### src/rtl/cla_sched_pkg.sv
// Shared definitions for the nibble-serial carry-lookahead add sequencer.
package cla_sched_pkg;
    localparam int NIBBLE = 4;

    typedef enum logic [1:0] {IDLE, RUN, DONE} state_t;

    function automatic int beats(input int width);
        return width / NIBBLE;
    endfunction
endpackage

### src/rtl/cla_nibble_sched_if.sv
// Request/response bundle between two operand sources, the add sequencer and its consumer.
interface cla_nibble_sched_if #(parameter int WIDTH = 16);
    logic             req0_valid;
    logic             req0_ready;
    logic [WIDTH-1:0] req0_a;
    logic [WIDTH-1:0] req0_b;
    logic             req0_cin;
    logic             req1_valid;
    logic             req1_ready;
    logic [WIDTH-1:0] req1_a;
    logic [WIDTH-1:0] req1_b;
    logic             req1_cin;
    logic             rsp_valid;
    logic             rsp_ready;
    logic             rsp_id;
    logic [WIDTH-1:0] rsp_sum;
    logic             rsp_cout;
    logic             busy;

    modport master (
        output req0_valid, req0_a, req0_b, req0_cin,
        output req1_valid, req1_a, req1_b, req1_cin,
        output rsp_ready,
        input  req0_ready, req1_ready, rsp_valid, rsp_id, rsp_sum, rsp_cout, busy
    );

    modport slave (
        input  req0_valid, req0_a, req0_b, req0_cin,
        input  req1_valid, req1_a, req1_b, req1_cin,
        input  rsp_ready,
        output req0_ready, req1_ready, rsp_valid, rsp_id, rsp_sum, rsp_cout, busy
    );
endinterface

### src/rtl/cla_nibble_sched_nibble_cla.sv
// Combinational 4-bit carry-lookahead adder slice.
module nibble_cla (
    input  logic [3:0] a,
    input  logic [3:0] b,
    input  logic       cin,
    output logic [3:0] s,
    output logic       cout
);
    logic [3:0] g, p;
    logic [3:0] c;

    assign g = a & b;
    assign p = a ^ b;

    // All carries from generate/propagate terms, no ripple through the slice.
    assign c[0] = cin;
    assign c[1] = g[0] | (p[0] & cin);
    assign c[2] = g[1] | (p[1] & g[0]) | (p[1] & p[0] & cin);
    assign c[3] = g[2] | (p[2] & g[1]) | (p[2] & p[1] & g[0]) | (p[2] & p[1] & p[0] & cin);
    assign cout = g[3] | (p[3] & g[2]) | (p[3] & p[2] & g[1]) | (p[3] & p[2] & p[1] & g[0])
                | (p[3] & p[2] & p[1] & p[0] & cin);
    assign s    = p ^ c;
endmodule

### src/rtl/cla_nibble_sched.sv
// Round-robin arbiter plus sequencer that pushes a WIDTH-bit add through one 4-bit CLA slice,
// one nibble per cycle, and returns the result on a valid/ready response.
module cla_nibble_sched
    import cla_sched_pkg::*;
#(
    parameter int WIDTH = 16
) (
    input  logic                clk,
    input  logic                rst,
    cla_nibble_sched_if.slave   bus
);
    localparam int BEATS = beats(WIDTH);
    localparam int BW    = (BEATS > 1) ? $clog2(BEATS) : 1;

    state_t           state;
    logic [WIDTH-1:0] a_q, b_q, sum_q, sum_nxt;
    logic [BW-1:0]    beat;
    logic             carry_q, id_q, last_id;
    logic             grant, accept;
    logic             rsp_valid_q, rsp_id_q, rsp_cout_q;
    logic [WIDTH-1:0] rsp_sum_q;
    logic [NIBBLE-1:0] slice_s;
    logic             slice_c;

    // On a tie the requester that was not served last wins.
    always_comb begin
        grant = bus.req1_valid;
        if (bus.req0_valid && bus.req1_valid)
            grant = ~last_id;
    end

    assign bus.req0_ready = (state == IDLE) && bus.req0_valid && !grant;
    assign bus.req1_ready = (state == IDLE) && bus.req1_valid &&  grant;
    assign accept         = bus.req0_ready | bus.req1_ready;

    nibble_cla u_slice (
        .a    (a_q[NIBBLE*beat +: NIBBLE]),
        .b    (b_q[NIBBLE*beat +: NIBBLE]),
        .cin  (carry_q),
        .s    (slice_s),
        .cout (slice_c)
    );

    always_comb begin
        sum_nxt = sum_q;
        sum_nxt[NIBBLE*beat +: NIBBLE] = slice_s;
    end

    always_ff @(posedge clk) begin
        if (rst) begin
            state       <= IDLE;
            last_id     <= 1'b1;
            a_q         <= '0;
            b_q         <= '0;
            sum_q       <= '0;
            beat        <= '0;
            carry_q     <= 1'b0;
            id_q        <= 1'b0;
            rsp_valid_q <= 1'b0;
            rsp_sum_q   <= '0;
            rsp_cout_q  <= 1'b0;
            rsp_id_q    <= 1'b0;
        end else begin
            unique case (state)
                IDLE: if (accept) begin
                    a_q     <= grant ? bus.req1_a   : bus.req0_a;
                    b_q     <= grant ? bus.req1_b   : bus.req0_b;
                    carry_q <= grant ? bus.req1_cin : bus.req0_cin;
                    id_q    <= grant;
                    last_id <= grant;
                    beat    <= '0;
                    state   <= RUN;
                end
                RUN: begin
                    sum_q   <= sum_nxt;
                    carry_q <= slice_c;
                    // Response regs are separate so the result survives the next op's RUN.
                    if (beat == BW'(BEATS-1)) begin
                        rsp_valid_q <= 1'b1;
                        rsp_sum_q   <= sum_nxt;
                        rsp_cout_q  <= slice_c;
                        rsp_id_q    <= id_q;
                        state       <= DONE;
                    end else begin
                        beat <= beat + 1'b1;
                    end
                end
                DONE: if (bus.rsp_ready) begin
                    rsp_valid_q <= 1'b0;
                    state       <= IDLE;
                end
                default: state <= IDLE;
            endcase
        end
    end

    assign bus.rsp_valid = rsp_valid_q;
    assign bus.rsp_sum   = rsp_sum_q;
    assign bus.rsp_cout  = rsp_cout_q;
    assign bus.rsp_id    = rsp_id_q;
    assign bus.busy      = (state != IDLE);
endmodule

### src/flat_wrapper.sv
// flat-port wrapper written by rule: the top's interface ports become plain ports
module cla_nibble_sched_flat import cla_sched_pkg::*;
#(
    parameter int WIDTH = 16
)
  (clk, rst, bus_req0_valid, bus_req0_a, bus_req0_b, bus_req0_cin, bus_req1_valid, bus_req1_a, bus_req1_b, bus_req1_cin, bus_rsp_ready, bus_req0_ready, bus_req1_ready, bus_rsp_valid, bus_rsp_id, bus_rsp_sum, bus_rsp_cout, bus_busy);
  cla_nibble_sched_if #(.WIDTH(WIDTH)) bus_i ();
  input  logic clk;
  input  logic rst;
  input wire logic [$bits(bus_i.req0_valid)-1:0] bus_req0_valid;
  input wire logic [$bits(bus_i.req0_a)-1:0] bus_req0_a;
  input wire logic [$bits(bus_i.req0_b)-1:0] bus_req0_b;
  input wire logic [$bits(bus_i.req0_cin)-1:0] bus_req0_cin;
  input wire logic [$bits(bus_i.req1_valid)-1:0] bus_req1_valid;
  input wire logic [$bits(bus_i.req1_a)-1:0] bus_req1_a;
  input wire logic [$bits(bus_i.req1_b)-1:0] bus_req1_b;
  input wire logic [$bits(bus_i.req1_cin)-1:0] bus_req1_cin;
  input wire logic [$bits(bus_i.rsp_ready)-1:0] bus_rsp_ready;
  output wire logic [$bits(bus_i.req0_ready)-1:0] bus_req0_ready;
  output wire logic [$bits(bus_i.req1_ready)-1:0] bus_req1_ready;
  output wire logic [$bits(bus_i.rsp_valid)-1:0] bus_rsp_valid;
  output wire logic [$bits(bus_i.rsp_id)-1:0] bus_rsp_id;
  output wire logic [$bits(bus_i.rsp_sum)-1:0] bus_rsp_sum;
  output wire logic [$bits(bus_i.rsp_cout)-1:0] bus_rsp_cout;
  output wire logic [$bits(bus_i.busy)-1:0] bus_busy;
  assign bus_i.req0_valid = bus_req0_valid;
  assign bus_i.req0_a = bus_req0_a;
  assign bus_i.req0_b = bus_req0_b;
  assign bus_i.req0_cin = bus_req0_cin;
  assign bus_i.req1_valid = bus_req1_valid;
  assign bus_i.req1_a = bus_req1_a;
  assign bus_i.req1_b = bus_req1_b;
  assign bus_i.req1_cin = bus_req1_cin;
  assign bus_i.rsp_ready = bus_rsp_ready;
  assign bus_req0_ready = bus_i.req0_ready;
  assign bus_req1_ready = bus_i.req1_ready;
  assign bus_rsp_valid = bus_i.rsp_valid;
  assign bus_rsp_id = bus_i.rsp_id;
  assign bus_rsp_sum = bus_i.rsp_sum;
  assign bus_rsp_cout = bus_i.rsp_cout;
  assign bus_busy = bus_i.busy;
  cla_nibble_sched #(.WIDTH(WIDTH)) u_core (.clk(clk), .rst(rst), .bus(bus_i));
endmodule
### config.mk
export PLATFORM = asap7
export DESIGN_NAME = cla_nibble_sched_flat
export DESIGN_NICKNAME = d
export VERILOG_FILES = /design/src/rtl/cla_sched_pkg.sv /design/src/rtl/cla_nibble_sched_if.sv /design/src/rtl/cla_nibble_sched_nibble_cla.sv /design/src/rtl/cla_nibble_sched.sv /design/src/flat_wrapper.sv
export SDC_FILE = /design/constraint.sdc
export NUM_CORES = 1
export LEC_CHECK = 0
export BUFFER_PORTS_ARGS = -buffer_cell BUFx2_ASAP7_75t_R
export CELL_PAD_IN_SITES_DETAIL_PLACEMENT = 1
export CELL_PAD_IN_SITES_GLOBAL_PLACEMENT = 2
export CORE_MARGIN = 0.5
export CORE_UTILIZATION = 38
export CORNER = TC
export CTS_CLUSTER_DIAMETER = 5
export DETAILED_ROUTE_END_ITERATION = 7
export PLACE_DENSITY = 0.94
export SETUP_SLACK_MARGIN = 30.0
export SLEW_MARGIN = 20
export SYNTH_ARGS = -nofsm -noshare
export SYNTH_HDL_FRONTEND = slang
export SYNTH_SLANG_ARGS = --single-unit
### constraint.sdc
# times in ps, capacitances in fF
create_clock -name clk -period 750 [get_ports clk]
set_input_delay 150 -clock clk [delete_from_list [all_inputs] [get_ports clk]]
set_output_delay 150 -clock clk [all_outputs]
set_load 1 [all_outputs]
# ---- Yosys cells after proc, flatten, opt, wreduce, memory -nomap -nowiden
# Index checks and enable logic that the tools add are counted.
dict set report totals {
  register_bits 74
  latch_bits 0
  mem_bits_rw 0
  rom_bits 0
  inputBits 71
  out_inout_bits 22
  word_cells 89
  memories 0
}
dict set report classes {
  addsub 2
  n_mul 0
  n_div 0
  order_cmp 0
  eq_ne 7
  shift 4
  mux 17
  n_bitwise 31
  reduce_logical 16
}
# operator count
set ops {}
lappend ops {{$neg 4->34} 1}
lappend ops {{$shift 4x34->16 const A} 1}
lappend ops {{$shiftx 4x34->16} 1}
lappend ops {{$mux 16} 2}
lappend ops {{$shiftx 16x5->4} 2}
lappend ops {{$and 1x1->1} 16}
lappend ops {{$bwmux 16} 1}
lappend ops {{$or 1x1->1} 11}
lappend ops {{$mux 2} 5}
lappend ops {{$reduce_and 3->1} 3}
lappend ops {{$xor 4x4->4} 2}
lappend ops {{$pmux 2 s3} 1}
lappend ops {{$reduce_and 2->1} 3}
lappend ops {{$reduce_bool 2->1} 3}
lappend ops {{$logic_and 1x1->1} 5}
lappend ops {{$mux 1} 5}
lappend ops {{$and 4x4->4} 1}
lappend ops {{$eq 2x2->1 const B} 2}
lappend ops {{$ne 2x1->1 const B} 2}
lappend ops {{$ne 2x2->1 const B} 2}
lappend ops {{$pmux 1 s2} 2}
lappend ops {{$pmux 2 s2} 1}
lappend ops {{$add 2x1->2 const B} 1}
lappend ops {{$eq 2x1->1 const B} 1}
lappend ops {{3 further kinds} 3}

# ---- Depth between registers and ports, before layout
# Gate-level depths: netlist of the first run.
dict set report depth {
  depth_word 9
  mapped_depth 11
  depth_no_buf 9
}

# ---- Hierarchy
# A second synthesis of the first run with hierarchy kept.
dict set report hier_totals {
  hier_cells 438
  hier_area_um2 54.937
}
# module n_inst cells_per_inst area_each_um2 seq_area_each_um2
set modules_own_cells {}
lappend modules_own_cells {cla_nibble_sched 1 425 53.304 20.412}
lappend modules_own_cells {nibble_cla 1 13 1.633 0.000}

# ---- Least setup slack after synthesis of the first run
# No wires, ideal clock.
dict set report synth_path {
  path_type {reg-to-reg}
  start {register u_core.beat[0]}
  end {register u_core.rsp_sum_q[13], in the netlist u_core.bus.rsp_sum[13]}
  setup_ps 7.4
  arrival_ps 406.7
  required_ps 742.6
  setup_slack_ps 335.9
  path_stages_with_launch 11
  path_buffers 2
  period_less_slack_ps 414.1
  cell_sequence {DFFHQNx1 > BUFx2 > BUFx2 > NAND2x1 > OA211x2 > AO21x1 > FAx1 > FAx1 > NAND2x1 > OA21x2 > NOR2x1}
}
dict set report synth_via {
  elab_chain_cells 9
  word_cells_on_any_way 26
  classes_between {add/sub (1); eq/ne (1); shift (4); mux (1); bitwise (18); reduce/logical (1)}
}
# element line
set synth_rtl {}
lappend synth_rtl {{start, declared} cla_nibble_sched.sv:17} ;# logic [BW-1:0] beat;
lappend synth_rtl {{start signal, assigned} cla_nibble_sched.sv:85} ;# beat <= beat + 1'b1;
lappend synth_rtl {{$shiftx 16x5->4 (on tied branches)} {cla_nibble_sched.sv:37, cla_nibble_sched.sv:38}}
lappend synth_rtl {{$xor 4x4->4 / $and 4x4->4 (equally long branches)} {cla_nibble_sched_nibble_cla.sv:13, cla_nibble_sched_nibble_cla.sv:12}}
lappend synth_rtl {{$and 1x1->1} cla_nibble_sched_nibble_cla.sv:19} ;# assign c[3] = g[2] | (p[2] & g[1]) | (p[2] & p[1] & g[0]) | (p[2] & p[1] & p[0] & cin);
lappend synth_rtl {{$or 1x1->1 / $and 1x1->1 (equally long branches) (2 in series)} cla_nibble_sched_nibble_cla.sv:19}
lappend synth_rtl {{$or 1x1->1} cla_nibble_sched_nibble_cla.sv:19}
lappend synth_rtl {{$xor 4x4->4} cla_nibble_sched_nibble_cla.sv:22} ;# assign s = p ^ c;
lappend synth_rtl {{$shiftx 4x34->16} cla_nibble_sched.sv:46} ;# sum_nxt[NIBBLE*beat +: NIBBLE] = slice_s;
lappend synth_rtl {{$bwmux 16} cla_nibble_sched.sv:46}
lappend synth_rtl {{end signal, assigned} cla_nibble_sched.sv:80} ;# rsp_sum_q <= sum_nxt;
lappend synth_rtl {{end, declared} cla_nibble_sched.sv:21} ;# logic [WIDTH-1:0] rsp_sum_q;
# Parallel ways exist; a longest one is shown, timed or not.
# A chain may end at the register's enable or synchronous reset.

# ---- Worst setup path after layout of the first run
dict set report layout_path {
  start {input bus_req0_valid}
  end {output bus_req1_ready}
}
dict set report layout_via {
  elab_chain_cells 3
}
# element line
set layout_rtl {}
lappend layout_rtl {{start, declared} flat_wrapper.sv:10} ;# input wire logic [$bits(bus_i.req0_valid)-1:0] bus_req0_valid;
lappend layout_rtl {{$logic_and 1x1->1} cla_nibble_sched.sv:28} ;# if (bus.req0_valid && bus.req1_valid)
lappend layout_rtl {{$mux 1} cla_nibble_sched.sv:28}
lappend layout_rtl {{$logic_and 1x1->1} cla_nibble_sched.sv:33} ;# assign bus.req1_ready = (state == IDLE) && bus.req1_valid && grant;
lappend layout_rtl {{end, declared} flat_wrapper.sv:20} ;# output wire logic [$bits(bus_i.req1_ready)-1:0] bus_req1_ready;
# No other way between the ends.

==> results of run 1 <==
power groups by stage:
stage	sequential, mW	clock [mW]	combinational, mW
5_1_grt	0.128	0.0827	0.0681
4_1_cts	0.127	0.0787	0.0648
3_5_place_dp	0.132	0	0.0647
2_1_floorplan	0.130	0	0.0554
3_3_place_gp	0.132	0	0.0636
6_report	0.127	0.0776	0.0645
routing by layer:
metal / vias up / share of wire [%] / routed length (microns) / GRT usage, %
M1: 1668 / - / - / -
M2: 2119 / 40 / 424 / 15.7
M3: 168 / 51 / 531 / 16.0
M4: 58 / 5.6 / 59 / 2.23
M5: 0 / 3.3 / 35 / 2.62
M6: 0 / 0 / 0 / 0
M7: - / 0 / 0 / 0
layout by cell type, fill, tap and decap left out, types with 2 or more instances in the layout:
master | synthesis | routed
AND3x1 | 4 | 4
NAND2x1 | 49 | 49
INVx3 | 0 | 2
AO21x1 | 36 | 35
AO211x2 | 7 | 7
AOI21x1 | 9 | 9
DFFHQNx1 | 70 | 70
OR4x1 | 2 | 2
NOR2x1 | 15 | 15
AOI211x1 | 3 | 3
AND2x2 | 65 | 65
OA211x2 | 63 | 63
CKINVDCx5p33 | 0 | 2
OR3x1 | 22 | 22
OAI21x1 | 3 | 3
FAx1 | 2 | 2
BUFx3 | 2 | 2
BUFx2 | 32 | 92
AO221x1 | 4 | 4
AND4x1 | 4 | 4
BUFx4 | 0 | 9
INVx1 | 44 | 44
OA21x2 | 8 | 8
worst paths after layout:
path,end,cells past startpoint,start,slack (ps)
worst max-delay path,bus_req1_ready,5,bus_req0_valid,240
worst min-delay path,u_core.bus.rsp_sum[3],1,u_core.sum_q[3],51
worst max register to register,u_core.bus.rsp_sum[13],8,u_core.beat[1],245
worst min register to register,u_core.bus.rsp_sum[3],1,u_core.sum_q[3],51
layout make-up:
cell class                 count  area [sq um]  share of cell area [%]
multi-input combinational    301          30.7                    47.3
clock buffer                  10          1.12                    1.73
tap                           88          2.57                    3.95
clock inverter                 6          1.24                    1.91
sequential                    70          20.4                    31.4
timing repair buffer          94          6.88                    10.6
inverter                      45          1.98                    3.05
cells by family (layout without fill, tap and decap cells):
family,Yosys count,in the layout
AO/OA/AOI/OAI,135,135
adder cells (fa/ha/maj),2,2
AND/OR/NAND/NOR,162,162
XOR/XNOR,2,2
buffers and inverters,80,155
flip-flops,70,70
state kept, by name (all words and copies together) (netlist names), 2 cells and up:
signal              flops
u_core.a_q             16
u_core.state            2
u_core.beat             2
u_core.bus.rsp_sum     16
u_core.b_q             16
u_core.sum_q           12
per-stage QoR:
| step | hold slack, ps | cells |
|---|---|---|
| after CTS | 50.9 | 614 |
| after global placement | 53.1 | 598 |
| after floorplan | 51.4 | 451 |
| final | 50.9 | 614 |
| after global routing | 52.4 | 614 |
| after detailed placement | 54.0 | 598 |
worst reg2reg max path, stage by stage (launching register included):
cell      delay, ps
DFFHQNx1         99
INVx1            69
OA211x2          65
AO21x1           29
FAx1             53
FAx1            114
NAND2x1          33
OA21x2           28
NOR2x1           11
==> summary.txt, run 1 <==
status: completed
Initial Utilization: 39.0%
DP Area: 62.6 sq um
critical path, cell by cell: BUFx2, INVx1, OAI21x1, NOR2x1, BUFx2
Design Area, Final: 65.0 sq um
clock skew: 4.60 ps
CP Launch Type: input port
Psw: 83.3 uW
Compound-Gate Fraction of Synth Area: 28.2%
top cells by count, synth: DFFHQNx1, AND2x2, OA211x2, NAND2x1, INVx1
WP buf/inv: 3
Switching Share: 30.9%
Crit Path Class: in -> out
xor-xnor portion of the synthesized cell area: 0.575%
Netlist cell types: 27
Synth Net Count: 524
WL per Instance: 1.71 microns
top_reg_cell synth: DFFHQNx1
post-placement worst setup slack: 235 ps
Power, Total: 269 uW
relative slew slack: 25.6%
Fmax achieved: 1960 MHz
worst setup margin: 240 ps
Finished Core Util: 45.4%
Pins Over Slew Limit: 0
Initial DRC Count: 61
Adder-Cell Fraction of Synth Area: 0.732%
delay-heaviest family, CP: compound AO/OA/AOI/OAI gates
final worst path period need: 510 ps
count leader, synth: DFFHQNx1
Synthesis Warnings: 1
first-pass GRT wire length: 1740 microns
worst skew pair latency: 64 ps
PostCTS Resize Cnt: 0
worst-case clock buffer depth: 2
postcts setup bufs: 0
die width: 13.1 microns
CTS root buf: BUFx4
P&R area growth vs syn: 16.4%
Power Density: 4150 mW/mm^2
ys async rst share: 0%
largest family of logic cells by synthesized area: compound AO/OA/AOI/OAI gates
core area: 143 sq um
Synth Instances: 451
largest net degree at the start of global routing: 53
Worst EP arrival: 360 ps
Comb pwr share: 23.9%
Yosys reg bits: 70
WP data required: 600 ps
ranking of synthesized cells by area: DFFHQNx1, OA211x2, AND2x2
Setup Viol. Count Final: 0
final hold vios: 0
fin crit share: 68.0%
# hold bufs at CTS: 0
die area: 172 sq um
GRT Total Usage: 7.56%
Clk pwr share: 28.8%
Int Pwr: 186 uW
Slew @ Worst Pin: 238 ps
leakage dissipation: 56.4 nW
grt ovf: 0
Synth top area share: 36.6%
Crit. End Element: output pin
Post-Route WL: 1050 microns
Slowest-stage cell, CP: OAI21x1
drt pass-1 iters: 4
Post-DP HPWL: 806 microns
total vias in the final route: 4013
CTS H-tree depth: 3
post-synth top area cell: DFFHQNx1
CTS tree: done
Mean Syn Cell Area: 0.124 sq um
final setup TNS: 0 ps
IO buf count: 92
Post-route DRC: 0
drt via density: 6.54
Crit Path Max Fanout: 35
maximum vdd drop: 0.00104 V
Final nets: 594
remaining antenna violation count: 0
cell repeated most along the worst path: BUFx2
share of cells above drive strength 1: 49.2%
RSZ-0062 raised after global routing: false
Largest stage delay, worst path: 100 ps
# IOs: 93
simple-gate area share of the yosys netlist: 25.6%
chip height: 13.1 microns
sequential share of the synthesized area: 36.6%
vias in the first global route: 4086
# diodes: 0
Routability Congestion: 0.569
Worst Hold Class: reg -> reg
CTS sink count: 70
Filler Cells Inserted: 958
CTS buffer count: 9
Max-Cap Viols: 0
CTS clk-pin slew, worst paths: 26 ps
sequential share of power: 47.2%
Synth Cell Area: 55.8 sq um
FP Rows: 44
Note: power is estimated with default switching activity, not from simulation.
==> run 2, diff against run 1 <==
--- a/config.mk
+++ b/config.mk
@@ -9,11 +9,11 @@
 export CELL_PAD_IN_SITES_DETAIL_PLACEMENT = 1
 export CELL_PAD_IN_SITES_GLOBAL_PLACEMENT = 2
 export CORE_MARGIN = 0.5
-export CORE_UTILIZATION = 38
+export CORE_UTILIZATION = 31
 export CORNER = TC
 export CTS_CLUSTER_DIAMETER = 5
 export DETAILED_ROUTE_END_ITERATION = 7
-export PLACE_DENSITY = 0.94
+export PLACE_DENSITY = 0.83
 export SETUP_SLACK_MARGIN = 30.0
 export SLEW_MARGIN = 20
 export SYNTH_ARGS = -nofsm -noshare
==> constraint.sdc (replaced) <==
# times in ps, capacitances in fF
create_clock -name clk -period 459 [get_ports clk]
set_input_delay 91.8 -clock clk [delete_from_list [all_inputs] [get_ports clk]]
set_output_delay 91.8 -clock clk [all_outputs]
set_load 1 [all_outputs]
==> summary.txt, run 2 (synthesized netlist as in run 1, its figures left out) <==
Max-Cap Viols: 0 (unchanged)
Setup Viol. Count Final: 0 (unchanged)
Worst EP arrival: 472 ps (+112 ps)
post-placement worst setup slack: 32.5 ps (-202 ps)
largest net degree at the start of global routing: 50 (-5.7%)
Power Density: 7130 mW/mm^2 (+72%)
CTS sink count: 70 (unchanged)
core area: 176 sq um (+23%)
Initial DRC Count: 106 (+74%)
relative slew slack: 55.3% (+30 points)
remaining antenna violation count: 0 (unchanged)
FP Rows: 49 (+11%)
worst reg2reg setup slack: 48 ps (-197 ps)
CP Launch Type: flop
clock skew: 4.40 ps (-0.207 ps)
vias in the first global route: 4262 (+4.3%)
final setup TNS: 0 ps (unchanged)
# diodes: 0 (unchanged)
Routability Congestion: 0.548 (-3.8%)
Pins Over Slew Limit: 0 (unchanged)
WL per Instance: 1.78 microns (+3.7%)
worst setup margin: 47.6 ps (-192 ps)
Post-Route WL: 1120 microns (+6.8%)
final hold vios: 0 (unchanged)
Hold Crit Start: u_core.bus.rsp_sum[12]
GRT Total Usage: 6.85% (-0.71 points)
reg-to-reg startpoint: u_core.beat[0]
commonest cells after routing, fill and taps aside: BUFx2, DFFHQNx1, AND2x2
Design Area, Final: 65.8 sq um (+1.3%)
first-pass GRT wire length: 1850 microns (+6.7%)
Initial Utilization: 31.6% (-7.4 points)
WP data required: 520 ps (-80 ps)
Worst Hold Class: reg -> reg
Crit. End Element: flop
# IOs: 93 (unchanged)
CTS root buf: BUFx4
status: completed
Reg2Reg Depth: 8 (unchanged)
Post-route DRC: 0 (unchanged)
DP Area: 63.5 sq um (+1.4%)
Final nets: 602 (+1.3%)
worst skew pair latency: 64 ps (about the same)
final hold slack: 52.7 ps (+1.87 ps)
Crit Path Class: reg -> reg
# hold bufs at CTS: 0 (unchanged)
Slew @ Worst Pin: 143 ps (-95.0 ps)
fin crit share: 89.6%
drt via density: 6.38 (-2.5%)
Reg-to-Reg End: u_core.carry_q
Post-DP HPWL: 875 microns (+8.5%)
worst-case clock buffer depth: 2 (unchanged)
Hold Crit Depth: 1 (unchanged)
die area: 208 sq um (+21%)
P&R area growth vs syn: 17.9%
CTS tree: done
chip height: 14.4 microns (+9.9%)
Fmax achieved: 2430 MHz
most common cell after layout, fill and taps aside: BUFx2
grt ovf: 0 (unchanged)
CTS buffer count: 9 (unchanged)
final worst path period need: 411 ps
dpl cells: 615 (+2.8%)
fin cells: 632 (+2.9%)
IO buf count: 92 (unchanged)
Crit Path Max Fanout: 14 (-60%)
RSZ-0062 raised after global routing: false
total vias in the final route: 4029 (+0.40%)
CTS clk-pin slew, worst paths: 24 ps (-2 ps)
CTS H-tree depth: 3 (unchanged)
Hold EP: u_core.bus.rsp_sum[12]
drt pass-1 iters: 4 (unchanged)
die width: 14.4 microns (+9.9%)
share of cells above drive strength 1: 50.0% (+0.76 points)
leakage dissipation: 58.4 nW (+3.6%)
maximum vdd drop: 0.00228 V (+120%)
-- run 2: area by class of cell --
type / instances / area (sq um)
Inverter: 45 / 1.98
Tap cell: 98 / 2.86
Multi-Input combinational cell: 301 / 30.7
Clock buffer: 14 / 2.00
Clock inverter: 2 / 0.190
Sequential cell: 70 / 20.4
Timing Repair Buffer: 102 / 7.58
Fill cell: 1069 / 111
-- run 2: routing by layer --
| layer | GRT usage [%] | up-vias | routed length [microns] |
|---|---|---|---|
| M4 | 2.18 | 56 | 56 |
| M7 | 0 | - | 0 |
| M1 | - | 1685 | - |
| M5 | 2.37 | 0 | 40 |
| M3 | 13.9 | 151 | 565 |
| M2 | 14.8 | 2137 | 460 |
| M6 | 0 | 0 | 0 |
-- run 2: repair_timing --
| item | in CTS | in global routing |
|---|---|---|
| resized for setup | 0 | 0 |
| setup buffers | 1 | 0 |
| setup endpoints to repair | 1 | 0 |
-- run 2: worst max path at each step --
stage                              start                      to  depth (start not counted)
after floorplan           u_core.beat[0]  u_core.bus.rsp_sum[13]                         10
after global placement    u_core.beat[0]  u_core.bus.rsp_sum[13]                          8
after detailed placement  u_core.beat[0]  u_core.bus.rsp_sum[13]                          8
after CTS                 u_core.beat[0]          u_core.carry_q                          8
after global routing      u_core.beat[0]          u_core.carry_q                          8
final                     u_core.beat[0]          u_core.carry_q                          8
-- run 2: worst max-delay path, cell delays in order, from the launching register on --
cell	delay, ps
DFFHQNx1	99
BUFx3	44
AO21x1	24
AO21x1	26
FAx1	54
AOI21x1	19
OR4x1	59
OA211x2	50
OA211x2	31
-- run 2: metrics by stage --
step	utilization, %	power (mW)
floorplan	-	0.303
global placement	36.0	0.321
detailed placement	36.0	0.323
CTS	37.3	0.472
global route	37.3	0.484
finish	37.3	0.469
-- run 2: power breakdown --
group	internal (mW)	switching, mW
Combinational	0.0561	0.0531
Sequential	0.197	0.0102
Clock	0.0852	0.0673
Total	0.338	0.131
==> run 3, diff against run 2 <==
--- a/config.mk
+++ b/config.mk
@@ -5,6 +5,7 @@
 export SDC_FILE = /design/constraint.sdc
 export NUM_CORES = 1
 export LEC_CHECK = 0
+export ABC_AREA = 1
 export BUFFER_PORTS_ARGS = -buffer_cell BUFx2_ASAP7_75t_R
 export CELL_PAD_IN_SITES_DETAIL_PLACEMENT = 1
 export CELL_PAD_IN_SITES_GLOBAL_PLACEMENT = 2
==> summary.txt, run 3 <==
clock skew: 3.94 ps (-0.454 ps)
FP Rows: 49 (unchanged)
core area: 177 sq um (+0.40%)
Initial DRC Count: 124 (+17%)
vias in the first global route: 4274 (+0.28%)
Worst EP arrival: 456 ps (-16 ps)
status: completed
GRT Total Usage: 7.28% (+0.43 points)
die area: 209 sq um (+0.53%)
Crit. End Element: flop
# IOs: 93 (unchanged)
drt via density: 6.25 (-2.0%)
xor-xnor portion of the synthesized cell area: 1.20% (+0.62 points)
remaining antenna violation count: 0 (unchanged)
WL per Instance: 1.81 microns (+2.2%)
Power Density: 7060 mW/mm^2 (-0.91%)
CTS H-tree depth: 3 (unchanged)
Synth Net Count: 536 (+2.3%)
commonest cells after routing, fill and taps aside: BUFx2, DFFHQNx1, OA21x2
Synth Cell Area: 56.1 sq um (+0.58%)
die width: 14.5 microns (+0.26%)
Synthesis Warnings: 1 (unchanged)
post-placement worst setup slack: 32.8 ps (+0.311 ps)
ranking of synthesized cells by area: DFFHQNx1, OA21x2, AO21x1
top_reg_cell synth: DFFHQNx1
Final nets: 615 (+2.2%)
Max-Cap Viols: 0 (unchanged)
Slew @ Worst Pin: 162 ps (+19.3 ps)
Yosys reg bits: 70 (unchanged)
maximum vdd drop: 0.00150 V (-34%)
first-pass GRT wire length: 1950 microns (+5.2%)
post-synth top area cell: DFFHQNx1
CTS root buf: BUFx4
CTS buffer count: 9 (unchanged)
worst-case clock buffer depth: 2 (unchanged)
Routability Congestion: 0.529 (-3.3%)
simple-gate area share of the yosys netlist: 18.1% (-7.5 points)
Switching Share: 29.9% (+2.0 points)
CTS clk-pin slew, worst paths: 21 ps (-3 ps)
leakage dissipation: 57.8 nW (-1.0%)
P&R area growth vs syn: 16.6%
sequential share of the synthesized area: 36.4% (-0.21 points)
worst setup margin: 53.5 ps (+5.84 ps)
Initial Utilization: 31.7% (+0.054 points)
Setup Viol. Count Final: 0 (unchanged)
final hold vios: 0 (unchanged)
Netlist cell types: 31 (+15%)
Crit Path Class: reg -> reg
Worst Hold Class: in -> reg
final setup TNS: 0 ps (unchanged)
Int Pwr: 324 uW (-4.2%)
worst skew pair latency: 64 ps (about the same)
grt ovf: 0 (unchanged)
drt pass-1 iters: 5 (+1)
Compound-Gate Fraction of Synth Area: 33.8% (+5.6 points)
total vias in the final route: 4016 (-0.32%)
share of cells above drive strength 1: 48.1% (-1.9 points)
CP Launch Type: flop
Post-route DRC: 0 (unchanged)
relative slew slack: 49.2% (-6.0 points)
Adder-Cell Fraction of Synth Area: 0.728% (-0.0042 points)
IO buf count: 92 (unchanged)
Synth Instances: 463 (+2.7%)
Psw: 138 uW (+5.6%)
Crit Path Max Fanout: 11 (-3)
# hold bufs at CTS: 0 (unchanged)
final worst path period need: 406 ps (-5.84 ps)
Clk pwr share: 25.5% (-7.0 points)
Post-Route WL: 1170 microns (+4.0%)
largest net degree at the start of global routing: 55 (+10%)
Fmax achieved: 2470 MHz (+1.4%)
chip height: 14.5 microns (+0.26%)
Post-DP HPWL: 883 microns (+0.94%)
most common cell after layout, fill and taps aside: BUFx2
WP data required: 509 ps (-11 ps)
Comb pwr share: 29.1% (+5.8 points)
Finished Core Util: 36.9% (-0.36 points)
CTS sink count: 70 (unchanged)
sequential share of power: 45.4% (+1.2 points)
Pins Over Slew Limit: 0 (unchanged)
Synth top area share: 36.4% (-0.21 points)
Mean Syn Cell Area: 0.121 sq um (-2.0%)
# diodes: 0 (unchanged)
RSZ-0062 raised after global routing: false
final hold slack: 58.4 ps (+5.65 ps)
largest family of logic cells by synthesized area: compound AO/OA/AOI/OAI gates
count leader, synth: DFFHQNx1
top cells by count, synth: DFFHQNx1, OA21x2, AO21x1, INVx1, AND2x2
CTS tree: done
ys async rst share: 0% (unchanged)
fin crit share: 88.3% (-1.3 points)
## run 3: cell types whose count changed after synthesis, sizes merged, moves of 11 or more
cell / previous run / this run
AND2: 65 / 39
AO21: 36 / 59
AOI21: 9 / 30
INV: 45 / 61
NAND2: 49 / 28
NOR2: 15 / 26
OA21: 8 / 64
OA211: 63 / 17
OR3: 22 / 1
## run 3: per-layer routing
metal  vias up  wire length, microns  track usage (%)
M1        1666                     -                -
M2        2129                   485             16.2
M3         160                   572             14.5
M4          61                    70             2.49
M5           0                    39             2.36
M6           0                     0                0
M7           -                     0                0
## run 3: power groups by stage
stage / clock network, mW / registers (mW) / logic [mW]
after floorplan: 0 / 0.214 / 0.116
after global placement: 0 / 0.217 / 0.132
after detailed placement: 0 / 0.217 / 0.134
after CTS: 0.120 / 0.210 / 0.136
after global routing: 0.126 / 0.210 / 0.143
final: 0.118 / 0.210 / 0.134
## run 3: logic make-up (layout without fill, tap and decap cells)
kind of cell / Yosys count / in the layout
compound gates: 184 / 184
buf+inv: 94 / 176
fa+ha+maj: 2 / 2
simple gates: 109 / 109
xor+xnor: 4 / 4
flops: 70 / 70
## run 3: final cells by class
cell class                      instances  area, sq um
Sequential cell                        70         20.4
Timing Repair Buffer                  101         7.55
Fill cell                            1079          112
Multi-Input combinational cell        299         30.2
Tap cell                               98         2.86
Inverter                               61         2.81
Clock buffer                           14         1.55
## run 3: final timing paths
path,from,to,slack (ps),cells after the start
worst max-delay path,u_core.beat[0],u_core.sum_q[3],53,12
worst min-delay path,bus_rsp_ready,u_core.bus.rsp_valid,58,3
worst max register to register,u_core.beat[0],u_core.sum_q[3],53,12
worst min register to register,u_core.bus.rsp_sum[3],u_core.bus.rsp_sum[3],67,2
## run 3: per-stage QoR
| step | std cells | cell area [sq um] | power, mW |
|---|---|---|---|
| 2_1_floorplan | 463 | 56.1 | 0.330 |
| 3_3_place_gp | 628 | 63.7 | 0.349 |
| 3_5_place_dp | 628 | 63.7 | 0.351 |
| 4_1_cts | 643 | 65.4 | 0.465 |
| 5_1_grt | 643 | 65.4 | 0.479 |
| 6_report | 643 | 65.4 | 0.462 |
## run 3: repair_timing
action / CTS / global route
gates resized for setup: 0 / 1
endpoints found under the setup margin: 4 / 3
setup buffers: 1 / 0
pin swaps: 1 / 0
## run 3: critical path, cell delays in order, from the launching register on
cell and delay (ps):
DFFHQNx2 84, INVx4 19, NOR2x1 16, BUFx3 37
AO221x1 42, FAx1 51, INVx1 23, OAI21x1 13
OAI21x1 14, OAI21x1 19, XOR2x2 37, AOI21x1 18
AOI21x1 16
